==> src/rtl/sort_seq_ctrl.sv <==
// Batch sorter: loads DEPTH words, bubble-sorts them through a shared
// external less-than comparator, then streams them out ascending.
module sort_seq_ctrl #(
  parameter int WIDTH = 5,
  parameter int DEPTH = 8,
  parameter int IDXW  = 3
) (
  input  logic             clk,
  input  logic             rst,
  input  logic             in_valid,
  input  logic [WIDTH-1:0] in_data,
  output logic             in_ready,
  output logic             out_valid,
  output logic [WIDTH-1:0] out_data,
  input  logic             out_ready,
  output logic [WIDTH-1:0] cmp_a,
  output logic [WIDTH-1:0] cmp_b,
  input  logic             cmp_lt,
  output logic             busy
);

  localparam logic [1:0] S_LOAD  = 2'd0;
  localparam logic [1:0] S_SORT  = 2'd1;
  localparam logic [1:0] S_DRAIN = 2'd2;

  localparam logic [IDXW-1:0] LAST_IDX = IDXW'(DEPTH - 1);
  localparam logic [IDXW-1:0] LAST_PASS = IDXW'(DEPTH - 2);

  logic [1:0]       r_state;
  logic [IDXW-1:0]  r_wr;
  logic [IDXW-1:0]  r_rd;
  logic [IDXW-1:0]  r_j;
  logic [IDXW-1:0]  r_pass;
  logic             r_swap;
  logic [WIDTH-1:0] r_mem [DEPTH];

  logic [IDXW-1:0]  w_j1;
  logic             w_last_j;
  logic             w_done;

  assign w_j1     = r_j + IDXW'(1);
  assign w_last_j = (r_j == (LAST_PASS - r_pass));
  // Early exit: a pass with no swap (this compare included) means sorted.
  assign w_done   = !(r_swap || cmp_lt) || (r_pass == LAST_PASS);

  assign in_ready  = (r_state == S_LOAD);
  assign out_valid = (r_state == S_DRAIN);
  assign busy      = (r_state == S_SORT);
  assign out_data  = out_valid ? r_mem[r_rd] : '0;
  assign cmp_a     = busy ? r_mem[w_j1] : '0;
  assign cmp_b     = busy ? r_mem[r_j] : '0;

  always_ff @(posedge clk) begin
    if (rst) begin
      r_state <= S_LOAD;
      r_wr    <= '0;
      r_rd    <= '0;
      r_j     <= '0;
      r_pass  <= '0;
      r_swap  <= 1'b0;
      for (int i = 0; i < DEPTH; i++) r_mem[i] <= '0;
    end else begin
      case (r_state)
        S_LOAD: begin
          if (in_valid) begin
            r_mem[r_wr] <= in_data;
            r_wr        <= r_wr + IDXW'(1);
            if (r_wr == LAST_IDX) begin
              r_wr    <= '0;
              r_j     <= '0;
              r_pass  <= '0;
              r_swap  <= 1'b0;
              r_state <= S_SORT;
            end
          end
        end
        S_SORT: begin
          if (cmp_lt) begin
            r_mem[r_j] <= r_mem[w_j1];
            r_mem[w_j1] <= r_mem[r_j];
            r_swap      <= 1'b1;
          end
          if (w_last_j) begin
            if (w_done) begin
              r_rd    <= '0;
              r_state <= S_DRAIN;
            end else begin
              r_pass <= r_pass + IDXW'(1);
              r_j    <= '0;
              r_swap <= 1'b0;
            end
          end else begin
            r_j <= w_j1;
          end
        end
        S_DRAIN: begin
          if (out_ready) begin
            r_rd <= r_rd + IDXW'(1);
            if (r_rd == LAST_IDX) begin
              r_rd    <= '0;
              r_wr    <= '0;
              r_state <= S_LOAD;
            end
          end
        end
        default: r_state <= S_LOAD;
      endcase
    end
  end

endmodule

==> config.mk <==
export PLATFORM = ihp-sg13g2
export DESIGN_NAME = sort_seq_ctrl
export DESIGN_NICKNAME = d
export VERILOG_FILES = /design/src/rtl/sort_seq_ctrl.sv
export SDC_FILE = /design/constraint.sdc
export NUM_CORES = 1
export LEC_CHECK = 0
export BUFFER_PORTS_ARGS = -buffer_cell sg13g2_buf_4
export CORE_MARGIN = 25
export CORE_UTILIZATION = 43
export CTS_CLUSTER_DIAMETER = 80
export DETAILED_ROUTE_END_ITERATION = 6
export GPL_ROUTABILITY_DRIVEN = 0
export GPL_TIMING_DRIVEN = 0
export SYNTH_ARGS = -nofsm -noshare
export SYNTH_HDL_FRONTEND = slang
export SYNTH_SLANG_ARGS = --single-unit
==> constraint.sdc <==
create_clock -name clk -period 1.3 [get_ports clk]
set_input_delay 0.26 -clock clk [delete_from_list [all_inputs] [get_ports clk]]
set_output_delay 0.26 -clock clk [all_outputs]
set_load 0.05 [all_outputs]
==> results_dict.tcl, run 1 <==
set metrics [dict create \
    status "finished with violations" \
    violations "max-fanout violations, negative setup slack" \
    grt_pass1_wl_um 31900 \
    ir_worst_vdd_mv 9.10 \
    clock-sinks 61 \
    wire_per_inst_um 33.1 \
    post-route-period-util 1.22 \
    n_tap_cell 0 \
    drtAntennaViolNets 0 \
    synth_comb_area_leader "simple AND/OR/NAND/NOR gates" \
    dpl.hpwl_um 14200 \
    ff2ff_path_depth 13 \
    max_freq_ghz 0.633 \
    path_class "register to output port" \
    clkLatencyLatePin_ns 0.34 \
    synthXorXnorAreaFrac 0.00565 \
    synth_top_flop_cell "dfrbpq_1" \
    setup_viol_count_final 72 \
    ys_top_cells_by_area "dfrbpq_1, mux4_1, nand2_1, a22oi_1, mux2_1" \
    design_area_um2 11400 \
    crit_fanout 6 \
    die_x_um 184 \
    antenna_found_initial 0 \
    pin_count 28 \
    vias 4506 \
    yosys.area.top_type "dfrbpq_1" \
    ctsHtreeMaxLevel 4 \
    drc 0 \
    synth_cells 455 \
    syn_area_um2 7700 \
    die_h_um 184 \
    routed_wl_um 22600 \
    hold_depth 3 \
    area_delta_synth_final_pct 47.7 \
    cts_root_buf "buf_4" \
    setup_tns_ns -10.69 \
    synth-seq-cells 61 \
    fin_nets 693 \
    grt_setup_unrepaired "yes" \
    layout_min_cycle_time_ns 1.58 \
    clockBufferDepth 2 \
    fin_skew_ns 0.00485 \
    syn_avg_cell_area_um2 16.9 \
    ys_seq_area_frac 0.388 \
    synth_most_common_cell "nand2_1" \
    dpl_worst_slack_ns -0.629 \
    r2r_setup_slack_ns -0.23 \
    yosys.area_share.simple 0.210 \
    synth_mux_area_frac 0.164 \
    crit_arrival_ns 1.32 \
    drive_gt1_frac 0.322 \
    power_density_nw_per_um2 391 \
    drv_fanout 1 \
    die_area_um2 33800 \
    drv_cap 0 \
    viasPerCell 6.59 \
    setup_slack_ns -0.281 \
    grt_max_degree 17 \
    crit_required_ns 1.04 \
    n_antenna_cell 0 \
    yosysUniqueCellTypes 35 \
    slew_headroom 0.881 \
    coreArea_um2 17600 \
    grt_use_total 0.0872 \
    cts_tree "done" \
    synth.top_cell.area_share 0.388 \
    cts-buffers-inserted 17 \
    port_buffers 26 \
    rows 35 \
    initial_core_util 0.438 \
    crit_path_start_kind "register" \
    hold_path.class "input pin to register" \
    synth-compound-area-share 0.146 \
    drtIter0Drc 367 \
    drv_slew 0 \
    gr-total-overflow 0 \
    synth_warnings 1 \
    placed_area_um2 8710 \
    crit_path_end_kind "output port" \
    synth_common_cells "nand2_1, dfrbpq_1, a22oi_1" \
    grt_pass1_vias 4203 \
    tightestPinTransition_ns 0.299 \
    p_leak_nw 507 \
    hold_viol 0 \
    holdBufCountCts 0 \
    path_clk_slew_ns 0.03 \
    first_pass_iters 4 \
]
-- cells in the final DEF, fill, tap and decap left out, types with 10 or more instances in the layout --
master    instances
nand2_1          63
buf_8            67
buf_16           18
mux4_1           25
nand2b_1         12
nor4_2           10
buf_4            24
buf_2            26
mux2_1           13
buf_1            71
nor3_2           10
tiehi            61
and2_1           11
o21ai_1          32
a22oi_1          39
dfrbpq_1         55
nand2_2          14
inv_1            20
nor2_2           12
nor2_1           14
-- path summary, 6_finish.rpt --
kind                            startpoint           to
worst min register to register      r_swap       r_swap
worst min-delay path                cmp_lt       r_swap
worst max register to register      r_j[0]  r_mem[4][2]
worst max-delay path                r_j[1]     cmp_a[2]
-- what timing repair did --
item,4_1_cts,5_1_grt
setup endpoints to repair,78,76
setup buffers,94,34
hold endpoints to repair,0,0
pin swaps,88,70
gates resized for setup,136,70
-- area by class of cell --
type,count,area (µm²)
inverters,24,165
plain buffers,27,543
flip-flops and latches,61,3000
fillers,815,6220
repair buffers,162,2560
multi-input cells,329,4250
tie cells,61,443
clock buffers,17,392
clock inverters,3,16.3
-- registers in the layout, indices dropped and copies added, names as in the netlist, named ones only --
name / cells
r_j: 3
r_state: 2
r_mem: 40
r_wr: 3
r_pass: 3
r_swap: 1
r_rd: 3
-- report_power, final --
group          internal [mW]  switching (mW)
Combinational          0.151           0.182
Sequential              2.58          0.0224
Clock                  0.933           0.575
Total                   3.66           0.779
-- cell families after synthesis --
| kind of cell | after synthesis |
|---|---|
| muxes | 42 |
| other | 1 |
| DFF | 61 |
| and+or+nand+nor | 178 |
| buffers and inverters | 64 |
| AOI/OAI and AO/OA | 106 |
| xor gates and xnor gates | 3 |
-- metal layers --
metal	part of all wire	vias to the layer above	routed length (µm)	track usage
Metal5	0.0030	-	69	0
Metal4	0.094	8	2130	0.00480
Metal3	0.39	321	8930	0.128
Metal2	0.51	2075	11500	0.229
Metal1	-	2102	-	-
-- worst max-delay path, stage by stage, from the launching register on --
cell and delay, ns:
dfrbpq_2 0.20, buf_16 0.09, buf_16 0.08, buf_16 0.08, mux4_1 0.20, inv_1 0.03, mux2_1 0.13, nor2_2 0.07
buf_8 0.10
-- through the flow --
stage          std cells  power, mW  utilization  hold WS [ns]
4_1_cts              665       4.45        0.616         0.127
3_5_place_dp         561       2.89        0.495         0.285
5_1_grt              684       4.57        0.647         0.177
3_3_place_gp         541       2.87        0.487         0.281
6_report             684       4.44        0.647         0.184
2_1_floorplan        515       2.81            -         0.268
(Power assumes the default switching activity.)
==> run 2, diff against run 1 <==
BUFFER_PORTS_ARGS = unset   (was -buffer_cell sg13g2_buf_4)
DONT_BUFFER_PORTS = 1   (was unset)
==> results_dict.tcl, run 2 (synthesis gave the netlist of run 1 again) <==
set metrics [dict create \
    gr-total-overflow 0 \
    drv_fanout 1 \
    ctsHtreeMaxLevel 4 \
    slew_headroom 0.889 \
    power_frac_seq 0.586 \
    largest_reg_flops 40 \
    largest_register "r_mem" \
    grt_use_total 0.0838 \
    grt_pass1_vias 4094 \
    cts_root_buf "buf_4" \
    comb_power_share 0.076 \
    clock-sinks 61 \
    grt_pass1_wl_um 30900 \
    violations "max-fanout violations, negative setup slack" \
    cts_tree "done" \
    vias 4298 \
    drv_slew 0 \
    fin_skew_ns 0.0106 \
    crit_arrival_ns 1.81 \
    drtIter0Drc 346 \
    ir_worst_vdd_mv 3.68 \
    drv_cap 0 \
    p_clk_frac 0.339 \
    routed_wl_um 21000 \
    first_pass_iters 5 \
    grt_max_degree 17 \
    p_leak_nw 540 \
    ff_latch_area_um2 3000 \
    grt_setup_unrepaired "yes" \
    fin_nets 661 \
    die_x_um 184 \
    die_area_um2 33800 \
    hold_viol 0 \
    path_clk_slew_ns 0.03 \
    intPower_mw 3.67 \
    clockBufferDepth 2 \
    clkLatencyLatePin_ns 0.34 \
    n_tap_cell 0 \
    final_cell_mix "buf_1, nand2_1, tiehi, dfrbpq_1, buf_8" \
    postLayoutCoreUtil 0.582 \
    post-route-period-util 1.25 \
    holdBufCountCts 0 \
    rows 35 \
    setup_slack_ns -0.319 \
    fillers 911 \
    drive_gt1_frac 0.250 \
    crit_path_end_kind "register" \
    antenna_found_initial 0 \
    dpl.hpwl_um 13800 \
    initial_core_util 0.438 \
    layout_min_cycle_time_ns 1.62 \
    die_h_um 184 \
    drtAntennaViolNets 0 \
    multi_input_area_um2 4200 \
    cts-buffers-inserted 17 \
    crit_required_ns 1.49 \
    coreArea_um2 17600 \
    hold_path.class "input pin to register" \
    power.switching_uw 769 \
    status "finished with violations" \
    area_delta_synth_final_pct 32.9 \
    final_common_cell "buf_1" \
    swShare 0.173 \
    max_freq_ghz 0.618 \
    drc 0 \
    port_buffers 0 \
    viasPerCell 6.59 \
    wire_per_inst_um 32.2 \
    setup_viol_count_final 72 \
    crit_path_start_kind "register" \
    crit_fanout 7 \
    tightestPinTransition_ns 0.279 \
    power_density_nw_per_um2 434 \
    hold_ws_ns 0.0733 \
    n_antenna_cell 0 \
    path_class "register to register" \
    pin_count 28 \
]
-- run 2: cell count changes in the layout (fill, tap and decap cells not counted), sizes merged --
cell / change
buf: -32
-- run 2: final cells by class --
type / instances / area share
multi-input combinational: 329 / 0.410
sequential: 61 / 0.293
timing repair buffer: 129 / 0.151
buffer: 28 / 0.0482
tie: 61 / 0.0433
clock buffer: 17 / 0.0383
inverter: 24 / 0.0142
clock inverter: 3 / 0.00160
-- run 2: per-layer routing --
| metal | GRT usage | up-vias | wire length [µm] |
|---|---|---|---|
| Metal4 | 0.0105 | 5 | 1930 |
| Metal5 | 0 | - | 36 |
| Metal2 | 0.209 | 2010 | 10400 |
| Metal3 | 0.126 | 247 | 8630 |
| Metal1 | - | 2036 | - |
-- run 2: worst max-delay path: stages (launching register included) --
cell and delay [ns]:
dfrbpq_2 0.21, buf_16 0.09, buf_16 0.07, buf_16 0.07, buf_1 0.09, buf_8 0.08, buf_8 0.06, nand3b_1 0.07
o21ai_1 0.05, a221oi_1 0.16, buf_2 0.13, buf_1 0.07, buf_1 0.06, and2_2 0.12, o21ai_1 0.09, o21ai_1 0.07
-- run 2: repair_timing --
action / in CTS / in global routing
pin swaps: 63 / 47
resized for setup: 105 / 29
setup endpoints to repair: 79 / 75
cloned: 0 / 0
setup buffers: 81 / 36
-- run 2: through the flow --
step | setup slack (ns) | std cells | setup TNS (ns) | total power [mW] | area [µm²]
5_1_grt | -0.397 | 652 | -16.16 | 4.56 | 10200
3_5_place_dp | -0.585 | 535 | -36.67 | 2.87 | 8330
6_report | -0.319 | 652 | -11.43 | 4.44 | 10200
3_3_place_gp | -0.392 | 515 | -17.59 | 2.86 | 8180
2_1_floorplan | 0.00160 | 515 | 0 | 2.81 | 8180
4_1_cts | -0.383 | 626 | -11.45 | 4.40 | 9890
-- run 2: power groups by stage --
stage               registers, mW  logic (mW)  clock network (mW)
floorplan                    2.62       0.189                   0
global placement             2.62       0.234                   0
detailed placement           2.63       0.245                   0
CTS                          2.60       0.286                1.52
global route                 2.60       0.360                1.60
finish                       2.60       0.336                1.50
-- run 2: path summary, 6_finish.rpt --
check          from  slack (ns)  depth (start not counted)  endpoint
min reg2reg  r_swap        0.31                          2    r_swap
min          cmp_lt        0.07                          2    r_swap
max          r_j[1]       -0.32                         15  register
max reg2reg  r_j[1]       -0.32                         15  register
==> run 3, diff against run 2 <==
ABC_AREA = 1   (was unset)
==> results_dict.tcl, run 3 <==
set metrics [dict create \
    crit_chain "buf_8 -> buf_16 -> buf_16 -> buf_1 -> a21oi_1 -> o21ai_1 -> a221oi_1" \
    hold_path.class "input pin to register" \
    max_freq_ghz 0.521 \
    crit_arrival_ns 1.66 \
    die_area_um2 34400 \
    yosys.area.top_type "dfrbpq_1" \
    power_mw 4.64 \
    syn_area_um2 7910 \
    crit_path_start_kind "register" \
    crit_fanout 8 \
    die_x_um 186 \
    fin_nets 880 \
    final_cell_mix "buf_1, nand2_1, nor2_1, nand3_1, tiehi" \
    ctsHtreeMaxLevel 4 \
    synth.top_cell.area_share 0.378 \
    initial_core_util 0.443 \
    hold_ws_ns 0.0651 \
    synth_top_flop_cell "dfrbpq_1" \
    cp_slowest_cell "a221oi_1" \
    instances_no_fill 883 \
    area_delta_synth_final_pct 45.0 \
    grt_use_total 0.100 \
    post-route-period-util 1.48 \
    synth-seq-cells 61 \
    crit_path_end_kind "output port" \
    layout_min_cycle_time_ns 1.92 \
    n_antenna_cell 0 \
    largest_register "r_mem" \
    grt_setup_unrepaired "yes" \
    clockBufferDepth 2 \
    synth_most_common_cell "nand2_1" \
    synth_warnings 1 \
    drtAntennaViolNets 0 \
    drv_cap 0 \
    wire_per_inst_um 29.2 \
    p_leak_nw 483 \
    path_clk_slew_ns 0.03 \
    clkLatencyLatePin_ns 0.34 \
    dpl.cell_count 752 \
    drc 0 \
    tightestPinTransition_ns 0.807 \
    die_h_um 186 \
    port_buffers 0 \
    first_pass_iters 5 \
    rows 35 \
    antenna_found_initial 0 \
    synth_common_cells "nand2_1, nor2_1, a21oi_1" \
    drtIter0Drc 526 \
    viasPerCell 6.53 \
    status "finished with violations" \
    coreArea_um2 17800 \
    power_density_nw_per_um2 405 \
    dpl_worst_slack_ns -0.661 \
    setup_tns_ns -27.49 \
    grt_pass1_vias 5155 \
    fillers 884 \
    gr-total-overflow 0 \
    path_class "register to output port" \
    cts-buffers-inserted 17 \
    largest_reg_flops 40 \
    n_tap_cell 0 \
    hold_viol 0 \
    ys_top_cells_by_area "dfrbpq_1, nand2_1, nor2_1, a21oi_1, nand3_1" \
    cts_tree "done" \
    grt_pass1_wl_um 37600 \
    path_common_cell "buf_16" \
    violations "max-fanout violations, negative setup slack" \
    slew_headroom 0.678 \
    fin_skew_ns 0.00615 \
    synth_cells 662 \
    yosysUniqueCellTypes 26 \
    drv_slew 0 \
    cts_root_buf "buf_4" \
    slowest_delay_ns 0.65 \
    ir_worst_vdd_mv 13.7 \
    r2r_setup_slack_ns -0.54 \
    drv_fanout 1 \
    final_common_cell "buf_1" \
    pin_count 28 \
    vias 5763 \
    ys_seq_area_frac 0.378 \
    syn_avg_cell_area_um2 11.9 \
    setup_viol_count_final 72 \
    dpl.hpwl_um 17600 \
    routed_wl_um 25800 \
    clock-sinks 61 \
    drive_gt1_frac 0.284 \
    grt_max_degree 17 \
    crit_required_ns 1.04 \
    setup_slack_ns -0.619 \
]
run 3: changes by cell type in the layout (fill, tap and decap cells not counted), sizes merged, moves of 15 or more:
cell   previous run  this run
nand3             4        65
inv              27        60
a21oi            16        69
mux4             25         0
mux2             17         0
and2             15         0
buf             174       194
nor2             26       112
a22oi            39        18
nand2            77       137
nor3             12        35
run 3: critical path: cells and delay by family, from the launching register on:
family / cells / cell delay (ns)
buffers and inverters: 4 / 0.30
AO/OA/AOI/OAI: 3 / 0.82
flip-flops: 1 / 0.20
run 3: path summary, 6_finish.rpt:
kind | depth (start not counted) | start | end
worst max-delay path | 7 | register | out_data[4]
worst min-delay path | 2 | cmp_lt | r_swap
worst max register to register | 15 | r_state[0] | r_mem[1][3]
worst min register to register | 2 | r_swap | r_swap
run 3: routing by layer:
metal | wire length, µm | vias up | track usage | share of wire
Metal2 | 11600 | 2593 | 0.249 | 0.45
Metal4 | 4010 | 26 | 0.0245 | 0.16
Metal1 | - | 2638 | - | -
Metal3 | 10000 | 506 | 0.142 | 0.39
Metal5 | 143 | - | 0 | 0.0055
run 3: what timing repair did:
action | 4_1_cts | 5_1_grt
hold buffers | 0 | 0
gates resized for setup | 205 | 75
cloned | 0 | 0
endpoints found under the setup margin | 74 | 74
pin swaps | 49 | 63
setup buffers | 71 | 62
run 3: cell families (layout without fill, tap and decap cells):
| family | count (synthesis) | count (layout) | synth area share |
|---|---|---|---|
| flip-flops | 61 | 61 | 0.378 |
| buffers and inverters | 93 | 254 | 0.0796 |
| AND/OR/NAND/NOR | 372 | 372 | 0.376 |
| XOR/XNOR | 4 | 4 | 0.00734 |
| AO/OA/AOI/OAI | 131 | 131 | 0.158 |
| other | 1 | 61 | 0.000918 |
run 3: power by group:
group / internal [mW] / switching [mW] / total (mW)
sequential: 2.58 / 0.0219 / 2.60
combinational: 0.131 / 0.219 / 0.350
clock: 1.04 / 0.654 / 1.69
run 3: final cells by class:
type / count / area, µm² / area share
buffer: 27 / 454 / 0.0396
clock buffer: 29 / 479 / 0.0418
clock inverter: 3 / 16.3 / 0.00142
inverter: 57 / 365 / 0.0318
multi-input combinational: 507 / 4920 / 0.429
sequential: 61 / 3000 / 0.262
tie: 61 / 443 / 0.0386
timing repair buffer: 138 / 1790 / 0.156
run 3: stage by stage:
step | util | instance area, µm²
5_1_grt | 0.642 | 11500
6_report | 0.642 | 11500
3_5_place_dp | 0.483 | 8610
3_3_place_gp | 0.471 | 8400
4_1_cts | 0.607 | 10800
2_1_floorplan | - | 8400
